### config.mk
export PLATFORM = ihp-sg13g2
export DESIGN_NAME = vram_arbiter_flat
export DESIGN_NICKNAME = d
export VERILOG_FILES = /design/src/rtl/vram_pkg.sv /design/src/rtl/vram_arbiter_if.sv /design/src/rtl/vram_arb_priority.sv /design/src/rtl/vram_arbiter.sv /design/src/flat_wrapper.sv
export SDC_FILE = /design/constraint.sdc
export NUM_CORES = 1
export LEC_CHECK = 0
export ABC_AREA = 1
export BUFFER_PORTS_ARGS = -buffer_cell sg13g2_buf_4
export CAP_MARGIN = 10
export CORE_UTILIZATION = 50
export CTS_BUF_LIST = sg13g2_buf_2
export DETAILED_ROUTE_END_ITERATION = 10
export GPL_ROUTABILITY_DRIVEN = 0
export PLACE_DENSITY = 0.91
export SLEW_MARGIN = 30
export SYNTH_ARGS = -nofsm -noshare
export SYNTH_HDL_FRONTEND = slang
export SYNTH_SLANG_ARGS = --single-unit
### constraint.sdc
create_clock -name clk -period 2.1 [get_ports clk]
set_input_delay 0.315 -clock clk [delete_from_list [all_inputs] [get_ports clk]]
set_output_delay 0.315 -clock clk [all_outputs]
set_load 0.005 [all_outputs]
### src/rtl/vram_pkg.sv
// Shared definitions for the VRAM arbiter: FSM state encoding, bus owner
// codes and default bus widths.
package vram_pkg;

   localparam int DEF_ADDR_WIDTH = 16;
   localparam int DEF_DATA_WIDTH = 16;

   typedef enum logic [1:0] {
      IDLE   = 2'd0,
      ACCESS = 2'd1,
      DONE   = 2'd2
   } state_e;

   typedef enum logic {
      OWN_MPU = 1'b0,
      OWN_REN = 1'b1
   } owner_e;

endpackage

### src/rtl/vram_arbiter_if.sv
// Bundle of the requester handshakes, blanking flags and VRAM pin signals
// around the arbiter. The slave modport is the arbiter's view; the master
// modport is the surrounding system (MPU, renderer, display timing, pins).
interface vram_arbiter_if
   import vram_pkg::*;
#(
   parameter int ADDR_WIDTH = DEF_ADDR_WIDTH,
   parameter int DATA_WIDTH = DEF_DATA_WIDTH
);

   logic                  hblank;
   logic                  vblank;

   logic                  mpu_req;
   logic                  mpu_wr;
   logic [1:0]            mpu_be;
   logic [ADDR_WIDTH-1:0] mpu_addr;
   logic [DATA_WIDTH-1:0] mpu_wdata;
   logic                  mpu_ack;
   logic [DATA_WIDTH-1:0] mpu_rdata;

   logic                  ren_req;
   logic [ADDR_WIDTH-1:0] ren_addr;
   logic                  ren_ack;
   logic [DATA_WIDTH-1:0] ren_rdata;

   logic                  _vram_en;
   logic                  _vram_rd;
   logic                  _vram_wr;
   logic [1:0]            _vram_be;
   logic [ADDR_WIDTH-1:0] vram_addr;
   logic [DATA_WIDTH-1:0] vram_data_out;
   logic                  vram_data_oe;
   logic [DATA_WIDTH-1:0] vram_data_in;

   modport slave (
      input  hblank, vblank,
      input  mpu_req, mpu_wr, mpu_be, mpu_addr, mpu_wdata,
      output mpu_ack, mpu_rdata,
      input  ren_req, ren_addr,
      output ren_ack, ren_rdata,
      output _vram_en, _vram_rd, _vram_wr, _vram_be,
      output vram_addr, vram_data_out, vram_data_oe,
      input  vram_data_in
   );

   modport master (
      output hblank, vblank,
      output mpu_req, mpu_wr, mpu_be, mpu_addr, mpu_wdata,
      input  mpu_ack, mpu_rdata,
      output ren_req, ren_addr,
      input  ren_ack, ren_rdata,
      input  _vram_en, _vram_rd, _vram_wr, _vram_be,
      input  vram_addr, vram_data_out, vram_data_oe,
      output vram_data_in
   );

endinterface

### src/rtl/vram_arb_priority.sv
// Grant decision for the VRAM arbiter. The renderer wins contention during
// active display, the MPU wins during blanking. With VRAM_ARB_STARVE_GUARD_EN
// defined, a saturating wait counter forces an MPU win after STARVE_LIMIT
// contended renderer grants.
module vram_arb_priority
   import vram_pkg::*;
#(
   parameter int STARVE_LIMIT = 8
)
(
   input  logic   clk,
   input  logic   reset,
   input  logic   arb_en_i,
   input  logic   mpu_req_i,
   input  logic   ren_req_i,
   input  logic   hblank_i,
   input  logic   vblank_i,
   output logic   grant_o,
   output owner_e owner_o
);

   logic guard_trip;

`ifdef VRAM_ARB_STARVE_GUARD_EN
   localparam int                WAIT_W   = $clog2(STARVE_LIMIT + 1);
   localparam logic [WAIT_W-1:0] WAIT_MAX = WAIT_W'(STARVE_LIMIT);

   logic [WAIT_W-1:0] wait_q;
   logic [WAIT_W-1:0] wait_d;

   // Charge the MPU's wait on each renderer win it lost, clear it on MPU wins.
   always_comb begin
      // NOTE: every variable written in always_comb gets a default first so no latch is inferred.
      wait_d = wait_q;
      if (grant_o) begin
         if (owner_o == OWN_MPU) begin
            wait_d = '0;
         end else if (mpu_req_i && (wait_q != WAIT_MAX)) begin
            wait_d = wait_q + 1'b1;
         end
      end
   end

   // Wait counter register.
   always_ff @(posedge clk or posedge reset) begin
      // NOTE: sequential state uses non-blocking assignments so all registers update together.
      if (reset) begin
         wait_q <= '0;
      end else begin
         wait_q <= wait_d;
      end
   end

   assign guard_trip = (wait_q == WAIT_MAX);
`else
   logic unused_guard;
   assign unused_guard = ^{clk, reset};
   assign guard_trip   = 1'b0;
`endif

   // Pick the winner of the current IDLE cycle.
   always_comb begin
      grant_o = arb_en_i & (mpu_req_i | ren_req_i);
      owner_o = OWN_MPU;
      if (ren_req_i && !mpu_req_i) begin
         owner_o = OWN_REN;
      end else if (ren_req_i && mpu_req_i && !guard_trip && !hblank_i && !vblank_i) begin
         owner_o = OWN_REN;
      end
   end

endmodule

### src/rtl/vram_arbiter.sv
// VRAM arbiter: shares the single external VRAM port between the MPU and
// the renderer. Each grant runs one fixed-length access (ACCESS_CYCLES
// cycles of strobes) followed by a turnaround cycle that pulses the
// winner's ack. All outputs are registered.
// Optional feature: VRAM_ARB_STARVE_GUARD_EN enables the MPU starvation
// guard inside vram_arb_priority.
// The interface instance must be built with the same ADDR_WIDTH/DATA_WIDTH.
module vram_arbiter
   import vram_pkg::*;
#(
   parameter int ADDR_WIDTH    = DEF_ADDR_WIDTH,
   parameter int DATA_WIDTH    = DEF_DATA_WIDTH,
   parameter int ACCESS_CYCLES = 2,
   parameter int STARVE_LIMIT  = 8
)
(
   input logic           clk,
   input logic           reset,
   vram_arbiter_if.slave bus
);

   localparam int               CNT_W    = $clog2(ACCESS_CYCLES + 1);
   localparam logic [CNT_W-1:0] CNT_LAST = CNT_W'(ACCESS_CYCLES);

   state_e                state_q;
   owner_e                owner_q;
   logic [CNT_W-1:0]      cnt_q;

   logic                  vram_en_n_q;
   logic                  vram_rd_n_q;
   logic                  vram_wr_n_q;
   logic [1:0]            vram_be_n_q;
   logic [ADDR_WIDTH-1:0] vram_addr_q;
   logic [DATA_WIDTH-1:0] vram_data_out_q;
   logic                  vram_data_oe_q;

   logic                  mpu_ack_q;
   logic                  ren_ack_q;
   logic [DATA_WIDTH-1:0] mpu_rdata_q;
   logic [DATA_WIDTH-1:0] ren_rdata_q;

   logic                  grant;
   owner_e                grant_owner;

   vram_arb_priority #(
      .STARVE_LIMIT (STARVE_LIMIT)
   ) u_priority (
      .clk       (clk),
      .reset     (reset),
      .arb_en_i  (state_q == IDLE),
      .mpu_req_i (bus.mpu_req),
      .ren_req_i (bus.ren_req),
      .hblank_i  (bus.hblank),
      .vblank_i  (bus.vblank),
      .grant_o   (grant),
      .owner_o   (grant_owner)
   );

   // Access FSM: latch the winner's command onto the bus registers at grant,
   // hold strobes through ACCESS, release the bus and pulse ack in DONE.
   always_ff @(posedge clk or posedge reset) begin
      if (reset) begin
         state_q         <= IDLE;
         owner_q         <= OWN_MPU;
         cnt_q           <= '0;
         vram_en_n_q     <= 1'b1;
         vram_rd_n_q     <= 1'b1;
         vram_wr_n_q     <= 1'b1;
         vram_be_n_q     <= 2'b11;
         vram_addr_q     <= '0;
         vram_data_out_q <= '0;
         vram_data_oe_q  <= 1'b0;
         mpu_ack_q       <= 1'b0;
         ren_ack_q       <= 1'b0;
         mpu_rdata_q     <= '0;
         ren_rdata_q     <= '0;
      end else begin
         mpu_ack_q <= 1'b0;
         ren_ack_q <= 1'b0;
         case (state_q)
            IDLE: begin
               if (grant) begin
                  state_q     <= ACCESS;
                  owner_q     <= grant_owner;
                  cnt_q       <= CNT_W'(1);
                  vram_en_n_q <= 1'b0;
                  if (grant_owner == OWN_MPU) begin
                     vram_addr_q     <= bus.mpu_addr;
                     vram_be_n_q     <= ~bus.mpu_be;
                     vram_rd_n_q     <= bus.mpu_wr;
                     vram_wr_n_q     <= ~bus.mpu_wr;
                     vram_data_oe_q  <= bus.mpu_wr;
                     vram_data_out_q <= bus.mpu_wdata;
                  end else begin
                     vram_addr_q    <= bus.ren_addr;
                     vram_be_n_q    <= 2'b00;
                     vram_rd_n_q    <= 1'b0;
                     vram_wr_n_q    <= 1'b1;
                     vram_data_oe_q <= 1'b0;
                  end
               end
            end

            ACCESS: begin
               if (cnt_q == CNT_LAST) begin
                  state_q        <= DONE;
                  vram_en_n_q    <= 1'b1;
                  vram_rd_n_q    <= 1'b1;
                  vram_wr_n_q    <= 1'b1;
                  vram_be_n_q    <= 2'b11;
                  vram_data_oe_q <= 1'b0;
                  if (owner_q == OWN_MPU) begin
                     mpu_ack_q <= 1'b1;
                     if (!vram_rd_n_q) mpu_rdata_q <= bus.vram_data_in;
                  end else begin
                     ren_ack_q <= 1'b1;
                     if (!vram_rd_n_q) ren_rdata_q <= bus.vram_data_in;
                  end
               end else begin
                  cnt_q <= cnt_q + 1'b1;
               end
            end

            DONE: begin
               state_q <= IDLE;
            end

            default: begin
               state_q <= IDLE;
            end
         endcase
      end
   end

   assign bus._vram_en      = vram_en_n_q;
   assign bus._vram_rd      = vram_rd_n_q;
   assign bus._vram_wr      = vram_wr_n_q;
   assign bus._vram_be      = vram_be_n_q;
   assign bus.vram_addr     = vram_addr_q;
   assign bus.vram_data_out = vram_data_out_q;
   assign bus.vram_data_oe  = vram_data_oe_q;
   assign bus.mpu_ack       = mpu_ack_q;
   assign bus.mpu_rdata     = mpu_rdata_q;
   assign bus.ren_ack       = ren_ack_q;
   assign bus.ren_rdata     = ren_rdata_q;

endmodule
### src/flat_wrapper.sv
// flat-port wrapper written by rule: the top's interface ports become plain ports
module vram_arbiter_flat import vram_pkg::*;
#(
   parameter int ADDR_WIDTH    = DEF_ADDR_WIDTH,
   parameter int DATA_WIDTH    = DEF_DATA_WIDTH,
   parameter int ACCESS_CYCLES = 2,
   parameter int STARVE_LIMIT  = 8
)
  (clk, reset, bus_hblank, bus_vblank, bus_mpu_req, bus_mpu_wr, bus_mpu_be, bus_mpu_addr, bus_mpu_wdata, bus_mpu_ack, bus_mpu_rdata, bus_ren_req, bus_ren_addr, bus_ren_ack, bus_ren_rdata, bus__vram_en, bus__vram_rd, bus__vram_wr, bus__vram_be, bus_vram_addr, bus_vram_data_out, bus_vram_data_oe, bus_vram_data_in);
  vram_arbiter_if #(.ADDR_WIDTH(ADDR_WIDTH), .DATA_WIDTH(DATA_WIDTH)) bus_i ();
  input logic clk;
  input logic reset;
  input wire logic [$bits(bus_i.hblank)-1:0] bus_hblank;
  input wire logic [$bits(bus_i.vblank)-1:0] bus_vblank;
  input wire logic [$bits(bus_i.mpu_req)-1:0] bus_mpu_req;
  input wire logic [$bits(bus_i.mpu_wr)-1:0] bus_mpu_wr;
  input wire logic [$bits(bus_i.mpu_be)-1:0] bus_mpu_be;
  input wire logic [$bits(bus_i.mpu_addr)-1:0] bus_mpu_addr;
  input wire logic [$bits(bus_i.mpu_wdata)-1:0] bus_mpu_wdata;
  output wire logic [$bits(bus_i.mpu_ack)-1:0] bus_mpu_ack;
  output wire logic [$bits(bus_i.mpu_rdata)-1:0] bus_mpu_rdata;
  input wire logic [$bits(bus_i.ren_req)-1:0] bus_ren_req;
  input wire logic [$bits(bus_i.ren_addr)-1:0] bus_ren_addr;
  output wire logic [$bits(bus_i.ren_ack)-1:0] bus_ren_ack;
  output wire logic [$bits(bus_i.ren_rdata)-1:0] bus_ren_rdata;
  output wire logic [$bits(bus_i._vram_en)-1:0] bus__vram_en;
  output wire logic [$bits(bus_i._vram_rd)-1:0] bus__vram_rd;
  output wire logic [$bits(bus_i._vram_wr)-1:0] bus__vram_wr;
  output wire logic [$bits(bus_i._vram_be)-1:0] bus__vram_be;
  output wire logic [$bits(bus_i.vram_addr)-1:0] bus_vram_addr;
  output wire logic [$bits(bus_i.vram_data_out)-1:0] bus_vram_data_out;
  output wire logic [$bits(bus_i.vram_data_oe)-1:0] bus_vram_data_oe;
  input wire logic [$bits(bus_i.vram_data_in)-1:0] bus_vram_data_in;
  assign bus_i.hblank = bus_hblank;
  assign bus_i.vblank = bus_vblank;
  assign bus_i.mpu_req = bus_mpu_req;
  assign bus_i.mpu_wr = bus_mpu_wr;
  assign bus_i.mpu_be = bus_mpu_be;
  assign bus_i.mpu_addr = bus_mpu_addr;
  assign bus_i.mpu_wdata = bus_mpu_wdata;
  assign bus_mpu_ack = bus_i.mpu_ack;
  assign bus_mpu_rdata = bus_i.mpu_rdata;
  assign bus_i.ren_req = bus_ren_req;
  assign bus_i.ren_addr = bus_ren_addr;
  assign bus_ren_ack = bus_i.ren_ack;
  assign bus_ren_rdata = bus_i.ren_rdata;
  assign bus__vram_en = bus_i._vram_en;
  assign bus__vram_rd = bus_i._vram_rd;
  assign bus__vram_wr = bus_i._vram_wr;
  assign bus__vram_be = bus_i._vram_be;
  assign bus_vram_addr = bus_i.vram_addr;
  assign bus_vram_data_out = bus_i.vram_data_out;
  assign bus_vram_data_oe = bus_i.vram_data_oe;
  assign bus_i.vram_data_in = bus_vram_data_in;
  vram_arbiter #(.ADDR_WIDTH(ADDR_WIDTH), .DATA_WIDTH(DATA_WIDTH), .ACCESS_CYCLES(ACCESS_CYCLES), .STARVE_LIMIT(STARVE_LIMIT)) u_core (.clk(clk), .reset(reset), .bus(bus_i));
endmodule
### ihp-sg13g2_excerpts/config.mk
# From ihp-sg13g2/config.mk (excerpt)
# The design's config.mk overrides what is set with ?=.
export DONT_USE_CELLS += \
sg13g2_lgcp_1 \
sg13g2_sighold \
sg13g2_slgcp_1 \
sg13g2_dfrbp_2
export CORE_MARGIN ?= 17.5
export PLACE_DENSITY ?= 0.65
export MIN_ROUTING_LAYER    ?= Metal2
export MAX_ROUTING_LAYER    ?= Metal5
### ihp-sg13g2_excerpts/tech.lef
# From ihp-sg13g2/lef/sg13g2_tech.lef (excerpt)
LAYER Metal1
  TYPE ROUTING ;
  DIRECTION HORIZONTAL ;
  PITCH 0.42 ;
  WIDTH 0.16 ;
END Metal1
LAYER Metal2
  TYPE ROUTING ;
  DIRECTION VERTICAL ;
  PITCH 0.48 ;
  WIDTH 0.20 ;
END Metal2
LAYER Metal3
  TYPE ROUTING ;
  DIRECTION HORIZONTAL ;
  PITCH 0.42 ;
  WIDTH 0.20 ;
END Metal3
LAYER Metal4
  TYPE ROUTING ;
  DIRECTION VERTICAL ;
  PITCH 0.48 ;
  WIDTH 0.20 ;
END Metal4
LAYER Metal5
  TYPE ROUTING ;
  DIRECTION HORIZONTAL ;
  PITCH 0.42 ;
  WIDTH 0.20 ;
END Metal5
# From ihp-sg13g2/lef/sg13g2_stdcell.lef (excerpt)
SITE CoreSite
  CLASS CORE ;
  SIZE 0.48 BY 3.78 ;
END CoreSite
### ihp-sg13g2_excerpts/setRC.tcl
# From ihp-sg13g2/setRC.tcl (excerpt)
# kohm/um and pF/um, for estimates until the routed wires are extracted.
set_layer_rc -layer Metal2 -resistance 2.53519E-03 -capacitance 1.69121E-04
set_layer_rc -layer Metal3 -resistance 1.54329E-03 -capacitance 1.82832E-04
set_layer_rc -layer Metal4 -resistance 6.31424E-04 -capacitance 1.66454E-04
set_layer_rc -layer Metal5 -resistance 6.84051E-04 -capacitance 8.57431E-05
set_wire_rc -signal -resistance 2.07259E-03 -capacitance 1.73072E-04
set_wire_rc -clock -resistance 2.48603E-03 -capacitance 1.44812E-04
### ihp-sg13g2_excerpts/cells.lib
/* Excerpt of the cell library that the flow read, with its values unchanged. It holds, for a
   selection of cell families, the type with the most instances after synthesis of the first run.
   Some cells of the worst setup path after synthesis of the first run are included. Some of that
   path's arcs have their delay table, with only the index points near the path's slews and loads.
   Of an arc's conditions, only those that set its delay on the path are kept. The other tables are
   samples, cut to their first index points. Other cells, attributes and tables are omitted. */
/* ihp-sg13g2/lib/sg13g2_stdcell_typ_1p20V_25C.lib */
library (sg13g2_stdcell_typ_1p20V_25C) {
  delay_model : table_lookup;
  capacitive_load_unit (1,pf);
  leakage_power_unit : "1pW";
  time_unit : "1ns";
  voltage_unit : "1V";
  nom_temperature : 25;
  nom_voltage : 1.2;
  operating_conditions (sg13g2_stdcell_typ_1p20V_25C) {
    process : 1;
    temperature : 25;
    voltage : 1.2;
  }
  lu_table_template (TIMING_DELAY_7x7ds1) {
    variable_1 : input_net_transition;
    variable_2 : total_output_net_capacitance;
  }
  power_lut_template (passive_POWER_7x1ds1) {
    variable_1 : input_transition_time;
  }
  cell (sg13g2_buf_8) {
    area : 23.5872;
    pin (X) {
      direction : "output";
      function : "A";
      timing () {
        related_pin : "A";
        timing_sense : positive_unate;
        timing_type : combinational;
        cell_fall (TIMING_DELAY_7x7ds1) {
          index_1 ("0.0186, 0.0966, 0.174");
          index_2 ("0.001, 0.1872, 0.312");
          values ( \
            "0.0630408, 0.128584, 0.164302", \
            "0.100198, 0.166951, 0.202729", \
            "0.124937, 0.193854, 0.229647" \
          );
        }
      }
    }
    pin (A) {
      direction : "input";
      capacitance : 0.00856578;
      rise_capacitance : 0.00870885;
      fall_capacitance : 0.00842272;
    }
  }
  cell (sg13g2_dfrbpq_1) {
    area : 48.9888;
    cell_leakage_power : 510.516;
    pin (Q) {
      direction : "output";
      function : "IQ";
    }
    pin (CLK) {
      direction : "input";
      capacitance : 0.00276968;
      rise_capacitance : 0.00296935;
      fall_capacitance : 0.00253673;
      internal_power () {
        rise_power (passive_POWER_7x1ds1) {
          index_1 ("0.0186, 0.0966, 0.174");
          values ( \
            "0.0110468, 0.0106605, 0.0106869" \
          );
        }
      }
    }
    pin (D) {
      direction : "input";
      capacitance : 0.00141962;
      rise_capacitance : 0.00140953;
      fall_capacitance : 0.00142972;
    }
    pin (RESET_B) {
      direction : "input";
      capacitance : 0.00508666;
      rise_capacitance : 0.00509659;
      fall_capacitance : 0.00507838;
    }
    ff (IQ,IQN) {
      clear : "RESET_B'";
      clocked_on : "CLK";
      next_state : "D";
    }
  }
  cell (sg13g2_nand2_1) {
    area : 7.2576;
    cell_leakage_power : 81.2456;
    pin (Y) {
      direction : "output";
      function : "!(A*B)";
      timing () {
        related_pin : "A";
        timing_sense : negative_unate;
        timing_type : combinational;
        cell_fall (TIMING_DELAY_7x7ds1) {
          index_1 ("0.0186, 0.0966, 0.174");
          index_2 ("0.001, 0.0234, 0.039");
          values ( \
            "0.0301493, 0.124142, 0.187883", \
            "0.0529312, 0.165599, 0.230177", \
            "0.0657727, 0.201198, 0.27019" \
          );
        }
      }
    }
    pin (A) {
      direction : "input";
      capacitance : 0.00288593;
      rise_capacitance : 0.00292764;
      fall_capacitance : 0.00284422;
    }
    pin (B) {
      direction : "input";
      capacitance : 0.00297812;
      rise_capacitance : 0.00309603;
      fall_capacitance : 0.0028602;
    }
  }
  cell (sg13g2_nor2b_2) {
    area : 12.7008;
    pin (Y) {
      direction : "output";
      function : "!(A+!B_N)";
      timing () {
        related_pin : "A";
        timing_sense : negative_unate;
        timing_type : combinational;
        cell_fall (TIMING_DELAY_7x7ds1) {
          index_1 ("0.0186, 0.0966");
          index_2 ("0.001, 0.0468");
          values ( \
            "0.0200522, 0.0762119", \
            "0.0392955, 0.122412" \
          );
        }
      }
      timing () {
        related_pin : "B_N";
        timing_sense : positive_unate;
        timing_type : combinational;
        cell_rise (TIMING_DELAY_7x7ds1) {
          index_1 ("0.0186, 0.0966, 0.174");
          index_2 ("0.001, 0.0468");
          values ( \
            "0.0785573, 0.213982", \
            "0.116584, 0.252127", \
            "0.14183, 0.278166" \
          );
        }
      }
    }
    pin (A) {
      direction : "input";
      capacitance : 0.00567165;
      rise_capacitance : 0.00582798;
      fall_capacitance : 0.00551533;
    }
    pin (B_N) {
      direction : "input";
      capacitance : 0.00268047;
      rise_capacitance : 0.00272502;
      fall_capacitance : 0.00263592;
    }
  }
  cell (sg13g2_o21ai_1) {
    area : 9.072;
    cell_leakage_power : 126.64;
    pin (Y) {
      direction : "output";
      function : "!((A1+A2)*B1)";
      timing () {
        related_pin : "B1";
        timing_sense : negative_unate;
        timing_type : combinational;
        when : "(!A1 * A2)";
        cell_rise (TIMING_DELAY_7x7ds1) {
          index_1 ("0.0186, 0.0966");
          index_2 ("0.001, 0.0234");
          values ( \
            "0.0262113, 0.103863", \
            "0.049992, 0.147256" \
          );
        }
      }
    }
    pin (A1) {
      direction : "input";
      capacitance : 0.00337155;
      rise_capacitance : 0.00346418;
      fall_capacitance : 0.00327892;
    }
    pin (A2) {
      direction : "input";
      capacitance : 0.0033406;
      rise_capacitance : 0.00352754;
      fall_capacitance : 0.00315366;
    }
    pin (B1) {
      direction : "input";
      capacitance : 0.00320963;
      rise_capacitance : 0.00329962;
      fall_capacitance : 0.00311964;
    }
  }
}
=== Word level (Yosys, flattened, before mapping) ===
Index checks and enable logic that the tools add are counted.

* Add/subtract/negate cells: 1
* Eq/ne operators: 5
* Multiplexer cells: 29
* Bitwise logic cells: 7
* Reductions and logical operators: 16

{| class="wikitable"
|+ Operators with widths
! kind !! number
|-
| 2-to-1 mux 16 bit || 1
|-
| 2-to-1 mux 1 bit || 15
|-
| 2-to-1 mux 2 bit || 6
|-
| one-hot mux 2 bit (2 select lines) || 3
|-
| AND reduction 3 bit || 3
|-
| one-hot mux 1 bit (2 select lines) || 4
|-
| AND reduction 4 bit || 2
|-
| logical AND 1 bit || 4
|-
| inequality test 2 x 1 -> 1 bit, second input constant || 2
|-
| NOT 1 bit || 4
|-
| AND reduction 2 bit || 2
|-
| logical NOT 1 bit || 3
|-
| adder 2 x 1 -> 2 bit, second input constant || 1
|-
| equality test 2 x 1 -> 1 bit, second input constant || 1
|-
| equality test 2 bit, second input constant || 1
|-
| logical NOT 2 bit || 1
|-
| inequality test 2 bit, second input constant || 1
|-
| NOT 2 bit || 1
|-
| nonzero test 2 bit || 1
|-
| bitwise AND 1 bit || 1
|-
| bitwise OR 1 bit || 1
|}

* Register bits after elaboration: 77
* Input bits: 73
* Output and inout bits: 72
* Word-level logic and storage cells: 72

=== Depth between registers and ports, before layout ===
Gate-level depths: netlist of the first run.

* Word-level depth: 8
* Depth in mapped cells: 8
* Gate-level depth less buffers: 6

=== Hierarchy ===
A second synthesis of the first run with hierarchy kept.

* Cell total of the unflattened synthesis: 360
* Area total of the unflattened synthesis: 6058.3 µm²

{| class="wikitable"
|+ By module, submodules not included
! module !! times used !! cells each !! area each (µm²) !! seq. area each (µm²)
|-
| vram_arbiter || 1 || 355 || 6012.9 || 3772.1
|-
| vram_arb_priority || 1 || 5 || 45.4 || 0.0
|}

=== Least setup slack after synthesis of the first run ===
OpenSTA, ideal clock, no wires.

* Path type: input-to-reg
* Start point: input bus_mpu_req
* End point: register u_core.vram_data_out_q[10], in the netlist u_core.bus.vram_data_out[10]
* Library setup time: 0.126 ns
* Arrival time: 0.877 ns
* Data required time: 1.974 ns
* Path slack: 1.096 ns
* Stages on the path: 7
* Path through: nor2b_2 -> nor2b_2 -> buf_8 -> nor2_2 -> buf_8 -> nand2_1 -> o21ai_1

* Word-level cells in the longest chain between the ends: 7
* Elaborated cells on any way between the ends: 11
* Those cells by class: mux: 2; bitwise: 3; reduce/logical: 6

{| class="wikitable"
|+ Ends and longest elaborated chain
! what !! RTL line !! RTL
|-
| start: declaration || flat_wrapper.sv:15 || <nowiki>input wire logic [$bits(bus_i.mpu_req)-1:0] bus_mpu_req;</nowiki>
|-
| logical AND 1 bit (3 in a row) || vram_arb_priority.sv:67 || <nowiki>end else if (ren_req_i && mpu_req_i && !guard_trip && !hblank_i && !vblank_i) begin</nowiki>
|-
| 2-to-1 mux 1 bit || vram_arb_priority.sv:67 ||
|-
| 2-to-1 mux 1 bit || vram_arb_priority.sv:65 || <nowiki>if (ren_req_i && !mpu_req_i) begin</nowiki>
|-
| NOT 1 bit (no source line) || - ||
|-
| AND reduction 3 bit (no source line) (*) || - ||
|-
| end signal: assignment || vram_arbiter.sv:93 || <nowiki>vram_data_out_q <= bus.mpu_wdata;</nowiki>
|-
| end: declaration || vram_arbiter.sv:34 || <nowiki>logic [DATA_WIDTH-1:0] vram_data_out_q;</nowiki>
|}

Every way passes the cells marked *; elsewhere a longest branch is shown, timed or not.
A chain may end at the register's enable or synchronous reset.

=== Worst setup path in the final report of the first run ===
* Start point: register u_core.state_q[1]
* End point: register u_core.mpu_rdata_q[5], in the netlist u_core.bus.mpu_rdata[5]

* Word-level cells in the longest chain between the ends: 2

{| class="wikitable"
|+ Ends and longest elaborated chain
! what !! RTL line !! RTL
|-
| start: declaration || vram_arbiter.sv:25 || <nowiki>state_e state_q;</nowiki>
|-
| start signal: assignment || vram_arbiter.sv:63 || <nowiki>state_q <= IDLE;</nowiki>
|-
| start signal: assignment || vram_arbiter.sv:83 || <nowiki>state_q <= ACCESS;</nowiki>
|-
| start signal: assignment || vram_arbiter.sv:106 || <nowiki>state_q <= DONE;</nowiki>
|-
| equality test 2 x 1 -> 1 bit || vram_arbiter.sv:80 || <nowiki>case (state_q)</nowiki>
|-
| AND reduction 4 bit (no source line) || - ||
|-
| end signal: assignment || vram_arbiter.sv:114 || <nowiki>if (!vram_rd_n_q) mpu_rdata_q <= bus.vram_data_in;</nowiki>
|-
| end: declaration || vram_arbiter.sv:39 || <nowiki>logic [DATA_WIDTH-1:0] mpu_rdata_q;</nowiki>
|}

No other way between the ends.

=== The excerpt's cells in the synthesized netlist of the first run ===
{| class="wikitable"
|+ Cells by type
! cell !! number !! total area (µm²)
|-
| dfrbpq_1 || 77 || 3772.1
|-
| nand2_1 || 70 || 508.0
|-
| o21ai_1 || 56 || 508.0
|-
| buf_8 || 8 || 188.7
|-
| nor2b_2 || 2 || 25.4
|-
| types not in the excerpt (11) || 127 || 1003.3
|-
| total || 340 || 6005.6
|}

=== Cell delays on the worst setup path before layout of the first run ===
OpenSTA, ideal clock, no wires.

* Path type: input-to-reg
* Input arrival: 0.3150 ns

{| class="wikitable"
|+ Arcs
! cell !! arc !! edge in and out !! input transition (ns) !! load capacitance (pF) !! cell delay (ns) !! output arrival (ns)
|-
| nor2b_2 || B_N -> Y || rise -> rise || 0.0000 || 0.0058 || 0.0838 || 0.3988
|-
| nor2b_2 || A -> Y || rise -> fall || 0.0429 || 0.0084 || 0.0365 || 0.4353
|-
| buf_8 || A -> X || fall -> fall || 0.0305 || 0.0304 || 0.0791 || 0.5144
|-
| nor2_2 || B -> Y || fall -> rise || 0.0273 || 0.0408 || 0.1540 || 0.6684
|-
| buf_8 || A -> X || rise -> rise || 0.1836 || 0.0293 || 0.1320 || 0.8004
|-
| nand2_1 || A -> Y || rise -> fall || 0.0356 || 0.0031 || 0.0444 || 0.8448
|-
| o21ai_1 || B1 -> Y || fall -> rise || 0.0336 || 0.0014 || 0.0323 || 0.8771
|}

* Arrival time: 0.8771 ns
* Data required time: 1.9736 ns
* Path slack: 1.0965 ns

==> results summary, run 1 <==
The run finished, with violations left. The checks that failed: max-fanout violations. The number of hold-slack violations in the final timing report is 0. Dividing total power by cell area gives a power density of 651 nW/um2. The number of vias after detailed routing is 2789. The floorplan die area is 20900 um2. The count of max-cap constraint violations came out at 0. The number of buffers created by CTS is 17.

Global routing consumed, over all layers together, 8.95% of the routing resources. The share of synthesized area in the top cell type comes to 62.8%. Summed over all instances, the cell type with the most area after synthesis is sg13g2_dfrbpq_1. For this design the total switching power over the nets is 1290 uW. The peak ir drop on the vdd network is 0.00539 V.

The repair_antennas step left the layout with diodes totalling 0. The height of the die is 145 um. The clock reaches the later pin of the worst-skew pair after 0.31 ns. The peak fanout along the critical path came out at 8. The final layout contains routed wiring with a total length of 13.4 mm. The number of max-fanout violations in the final report is 1.

The internal power is 4060 uW. The critical path data arrival time is 1.56 ns. The total number of nets in the final design came out at 593.

The via count of the first global-routing pass came out at 3033. The overflow left after global routing came out at 0. The level count of the clock H-tree is 4.

The layer with the highest usage is Metal2. By startpoint and endpoint, the worst setup path is classified as reg2reg. The average wire length per cell after detail routing came out at 25.7 um. Once the floorplan was initialized, standard cells occupied 52.1% of the core. The number of nets in the synthesized netlist is 413.

The average instance area after synthesis is 17.7 um2. The share of the core filled with cells in the final layout is 71.3%. Among cell families on the critical path, the largest total delay comes from buffers and inverters.

The area of placed instances came out at 8050 um2. The count of port buffers added during placement is 144. The max-slew violation count came out at 0. The layout overhead on the synthesized area is 36.9%. The aggregate negative setup slack is 0 ns. The detailed router finished its first iteration with 179 violations. For the pin with the worst max-slew slack, the measured transition is 0.289 ns. By area the synthesized netlist is led by sg13g2_dfrbpq_1 (63%), sg13g2_nand2_1 (8.5%), sg13g2_o21ai_1 (8.5%).

Counting every sink on the clock net gives 77. In the post-route analysis, the smallest setup slack over all paths is 0.708 ns. The clock slew seen by the registers of the worst setup and hold paths is 0.06 ns. The proportion of power drawn by combinational gates is 31.6%. For this run, the slowest stage of the critical path takes 0.22 ns. The post-detailed-route via-to-cell ratio is 5.35. Walking the worst path, the cells encountered are inv_1 -> nand2_2 -> nor2_2 -> nand3_1 -> buf_1 -> buf_1 -> buf_1 -> o21ai_1. The maximum buffer depth of the clock tree is 2. Global routing consumed, on the Metal4 layer, 0% of the routing resources. The part of the Yosys area used for sequential elements came out at 62.8%. The register bit count reported by yosys is 77. For this run, the number of Yosys warnings is 1. The area of the core is 11500 um2. At the placement stage, the worst setup path has a slack of 0.732 ns.

The number of antenna violations at the first check in global routing is 0. The first global-routing pass estimated 21.0 mm of wire. The maximum number of pins on one net before global-route repair is 17.

The hold slack is 0.163 ns. In the routed design, unresolved DRC markers number 0. Setup repair after global routing left no endpoint under its margin. The root buffer cell chosen for the clock tree is sg13g2_buf_2. The count of endpoints failing setup in the final report came out at 0. The worst slew margin relative to its limit came out at 88.5%.

The cell seen most often among critical-path stages is sg13g2_buf_1. Summed over all nets, the half-perimeter wirelength after detailed placement is 11.3 mm. The initialized floorplan defines 28 standard-cell rows. The TritonCTS clock tree is built. The width of the chip is 145 um. The number of well-tap cells placed came out at 0. The number of distinct library cell variants in the gate-level netlist after synthesis came out at 16. At the worst endpoint, the required time is 2.27 ns. The Metal3 demand-to-capacity share in global routing came out at 12.4%.

The worst setup path is launched from a register. The post-cts sizing count came out at 0. The length of the first detailed-routing pass in iterations is 4. The clock skew came out at 0.00837 ns. The global-route Metal2 utilization is 24.9%.

The detail route stage leaves a number of antenna-violating nets equal to 0. The count of pins on the block boundary came out at 145. The relative contribution of the clock network to total power came out at 8.5%.

The final period demand of the worst path came out at 1.39 ns. The post-synthesis cell count came out at 340. The fraction of final layout cells sized beyond drive strength 1 came out at 32.6%. The number of setup buffers added after CTS is 0. Of the available clock period, the critical path in the final layout requires 66.3%. The area of the mapped netlist came out at 6010 um2. The number of buffers inserted for hold repair after clock tree synthesis came out at 0.

Among all stages on the critical path, the largest delay is contributed by sg13g2_nand3_1. The fmax came out at 0.718 GHz. The worst hold-check path type is in2reg. The register share of total power is 59.9%. The cell area after layout came out at 8220 um2. The critical path contains buffers and inverters numbering 4 combined.

Summed over all cells, the static leakage comes to 0.267 uW. The fraction of power spent switching nets came out at 24.1%. STA classifies the critical path endpoint as a register.
[cells by family after synthesis]
logic type             synth area share [%]
and+or+nand+nor                        18.8
DFF                                    62.8
buffers and inverters                  9.31
AOI/OAI and AO/OA                      9.09
[synthesized netlist by cell type]
| cell type | n |
|---|---|
| sg13g2_a21oi_1 | 3 |
| sg13g2_a22oi_1 | 1 |
| sg13g2_buf_1 | 5 |
| sg13g2_buf_2 | 4 |
| sg13g2_buf_4 | 4 |
| sg13g2_buf_8 | 8 |
| sg13g2_dfrbpq_1 | 77 |
| sg13g2_inv_1 | 44 |
| sg13g2_nand2_1 | 70 |
| sg13g2_nand2_2 | 3 |
| sg13g2_nand3_1 | 50 |
| sg13g2_nor2_1 | 8 |
| sg13g2_nor2_2 | 3 |
| sg13g2_nor2b_1 | 2 |
| sg13g2_nor2b_2 | 2 |
| sg13g2_o21ai_1 | 56 |
[routing by layer]
metal	share of wire (%)	wire, um
Metal3	40	5310
Metal2	58	7820
Metal4	2.1	276
Metal5	0	0
[power by group through the flow]
| stage | registers, uW | logic, uW | clock network [uW] |
|---|---|---|---|
| 6_report | 3210 | 1690 | 454 |
| 5_1_grt | 3260 | 1870 | 526 |
| 4_1_cts | 3210 | 1720 | 473 |
| 3_5_place_dp | 3240 | 1710 | 0 |
| 3_3_place_gp | 3220 | 1640 | 0 |
| 2_1_floorplan | 3190 | 705 | 0 |
[flip-flops by register name (all words and copies together) (netlist names), 2 cells and up]
name,count
u_core.bus._vram_be,2
u_core.bus.mpu_rdata,16
u_core.bus.ren_rdata,16
u_core.bus.vram_addr,16
u_core.bus.vram_data_out,16
u_core.cnt_q,2
u_core.state_q,2
[cell usage in the layout (no fill, tap or decap), drive strengths merged]
master and count:
nor2b 4, nand2 73, a22oi 1, nand3 50
inv 47, a21oi 3, nor2 11, o21ai 56
dfrbpq 77, buf 199
[per-stage QoR]
step / total power (uW) / std cells
final: 5350 / 521
after global routing: 5660 / 521
after CTS: 5400 / 521
after detailed placement: 4950 / 501
after global placement: 4870 / 501
after floorplan: 3890 / 340
[path summary, 6_finish.rpt]
path,slack [ns],startpoint,endpoint,cells past startpoint
max,0.71,u_core.state_q[1]$_DFFE_PP0P_,u_core.bus.mpu_rdata[5]$_DFFE_PP0P_,8
min,0.16,bus_mpu_wr,u_core.bus._vram_rd$_DFFE_PP1P_,2
max reg2reg,0.71,u_core.state_q[1]$_DFFE_PP0P_,u_core.bus.mpu_rdata[5]$_DFFE_PP0P_,8
min reg2reg,0.28,u_core.owner_q$_DFFE_PP0P_,u_core.bus.mpu_ack$_DFF_PP0_,1
max in group asynchronous,1.12,reset,u_core.bus.vram_data_out[11]$_DFFE_PP0P_,5
min in group asynchronous,0.30,reset,u_core.bus.mpu_rdata[6]$_DFFE_PP0P_,2
[area by class of cell]
type | count | area, um2
inverters | 44 | 240
flip-flops and latches | 77 | 3770
repair buffers | 182 | 2370
clock buffers | 17 | 154
fillers | 556 | 3310
multi-input cells | 198 | 1670
clock inverters | 3 | 16.3
Power figures use the tool's default switching activity.
==> run 2, diff against run 1 <==
Settings changed: CORE_UTILIZATION 50 to 45, PLACE_DENSITY 0.91 to 0.87.
Clock period 2.1 ns to 1.15 ns, I/O delays scaled along.
==> run 2 against run 1 <==
  * The run still ends with max-fanout violations unresolved
  * Total power increased by 88%
  * Core utilization decreased by 1.5 points
  * Sequential power increased by 83%
  * Largest cell class unchanged
  * Largest power group unchanged
  * Highest routed layer unchanged
==> results summary, run 2 (synthesis gave the netlist of run 1 again) <==
The flow ran to the end, but the final reports show violations. The checks that failed: max-fanout violations. The total buffers and inverters traversed by the critical path is 3. Setup violations remaining at the end of the flow were counted as 0.

The fmax came out at 0.949 GHz. The maximum buffer depth of the clock tree came out at 2. The layout overhead on the synthesized area came out at 51.8%. The number of hold-slack violations in the final timing report came out at 0. The detailed-placement wirelength estimate is 11.1 mm. The via count of the first global-routing pass is 3138. The slew at the pin closest to its max-slew limit is 0.225 ns. The aggregate negative setup slack came out at 0 ns. The number of filler cells placed in the layout is 576.

In this run the worst path has a maximum fanout of 8. The worst setup slack after layout is 0.0965 ns. The area of the core is 13100 um2. The floorplan die area came out at 22700 um2. The width of the chip came out at 151 um. STA classifies the critical path startpoint as a register.

The worst setup path is of the reg2reg kind. The library cell used most frequently in the layout, excluding fill and tap cells, is sg13g2_buf_4. The average wire length per cell after detail routing is 26.0 um. The library cell contributing the largest single delay on the critical path is sg13g2_dfrbpq_1. The number of antenna cells inserted came out at 0. The top cell family by delay on the critical path is buffers and inverters. Data arrives at the worst endpoint at 1.24 ns. After global routing the overflow that remains totals 0. The fraction of final layout cells sized beyond drive strength 1 came out at 31.3%.

For this block, the via count after detailed routing is 3143. The number of max-fanout violations in the final report came out at 1. The multi-input combinational cells in the finished layout cover a total of 1670 um2. The number of clock sinks came out at 77. The row count came out at 30. Across the placement rows, the number of tap cells is 0. Overall power consumption after layout is estimated at 10000 uW.

The count of port buffers added during placement is 144. The total area of sequential cells came out at 3770 um2. On the final layout, the worst clock skew is 0.00651 ns. The endpoint kind of the worst setup timing path is a register.

The global-route usage over all layers is 8.24%. After the last flow step, the layout net total stands at 651. Including well taps, the total number of placed cells is 511. Using the TritonRoute via totals, the vias-per-cell ratio works out to 5.43. The largest single stage delay on the critical path is 0.20 ns. The power per unit of standard cell area is 1100 nW/um2.

The count of pins on the block boundary is 145. After routing the design area is 9120 um2. TritonCTS built the clock tree. Buffers inserted during clock tree synthesis total 17. The clock slew seen by the registers of the worst setup and hold paths came out at 0.06 ns.

The critical path goes through inv_1 -> nand2_2 -> nor2_2 -> nand3_1 -> buf_2 -> buf_1 -> o21ai_1. The height of the die came out at 151 um. Measured against its own limit, the worst slew margin works out to 91.0%. The maximum number of pins on one net before global-route repair came out at 17. After detailed routing, the number of remaining DRC violations is 0. The length of the first detailed-routing pass in iterations is 4. The final instance count without filler cells came out at 579. The top cell types in the final layout, fill and taps aside, are sg13g2_buf_4 (146), sg13g2_dfrbpq_1 (77), sg13g2_nand2_1 (70). The final period utilization came out at 91.6%. The detail route stage leaves a number of antenna-violating nets equal to 0. The final period demand of the worst path came out at 1.05 ns. The required arrival time at the worst endpoint is 1.34 ns. IR analysis of the VDD net gives a maximum drop of 0.00908 V.

The clock insertion delay at the later pin of the skew report is 0.33 ns. The worst slack at placement came out at 0.0852 ns. The max-slew violation count came out at 0. The count of max-cap constraint violations came out at 0. The first global-routing pass estimated 20.8 mm of wire. In this run, the number of DRC markers left after iteration 0 of detailed routing was 199. The placed instances occupy a cell area of 8160 um2. The static leakage power is 0.335 uW. The number of antenna violations at the first check in global routing is 0. The level count of the clock H-tree came out at 4.

The root buffer cell is sg13g2_buf_2. The worst hold-check path type is in2reg. After detailed routing, the total wire length is 15.0 mm.

The starting utilization of the core area is 46.0%.
## run 2: final cells by class
type | instances | share of cell area (%)
clock buffers | 17 | 1.69
clock inverters | 3 | 0.179
flip-flops and latches | 77 | 41.4
repair buffers | 240 | 35.7
inverters | 44 | 2.65
multi-input cells | 198 | 18.4
## run 2: through the flow
step / hold WS, ns / utilization (%)
floorplan: 0.245 / -
global placement: 0.258 / 62.5
detailed placement: 0.265 / 62.5
CTS: 0.0000312 / 64.3
global route: 0.00164 / 69.8
finish: 0.0303 / 69.8
## run 2: repair_timing
item                                    CTS  global route
resized for setup                         0             0
endpoints found under the hold margin     4            43
hold buffers                              4            43
endpoints found under the setup margin    0             3
setup buffers                             0             1
## run 2: power by group
group	internal (uW)	switching, uW	total, uW
Sequential	5380	488	5860
Combinational	1890	1420	3320
Clock	295	555	851
Total	7570	2470	10000
## run 2: worst reg2reg max path, stage by stage, from the launching register on
cell	delay, ns
sg13g2_dfrbpq_1	0.20
sg13g2_inv_1	0.04
sg13g2_nand2_2	0.07
sg13g2_nor2_2	0.09
sg13g2_nand3_1	0.09
sg13g2_buf_2	0.13
sg13g2_buf_1	0.16
sg13g2_o21ai_1	0.13
## run 2: final timing paths
path                            slack, ns                                    to  depth (start not counted)                           from
worst min-delay path                 0.03  u_core.bus.mpu_rdata[10]$_DFFE_PP0P_                          3           bus_vram_data_in[10]
max in group asynchronous            0.63  u_core.bus.ren_rdata[10]$_DFFE_PP0P_                          4                          reset
worst max-delay path                  0.1   u_core.bus.mpu_rdata[3]$_DFFE_PP0P_                          7  u_core.state_q[1]$_DFFE_PP0P_
min in group asynchronous            0.23   u_core.bus.vram_addr[8]$_DFFE_PP0P_                          3                          reset
worst min register to register       0.29          u_core.bus.mpu_ack$_DFF_PP0_                          1     u_core.owner_q$_DFFE_PP0P_
worst max register to register        0.1   u_core.bus.mpu_rdata[3]$_DFFE_PP0P_                          7  u_core.state_q[1]$_DFFE_PP0P_
## run 2: per-layer routing
metal | global-route usage [%] | vias up | routed length [um]
Metal2 | 21.8 | 1448 | 8970
Metal3 | 12.2 | 68 | 5710
Metal5 | 0 | - | 0
Metal1 | - | 1627 | -
Metal4 | 0.0815 | 0 | 363
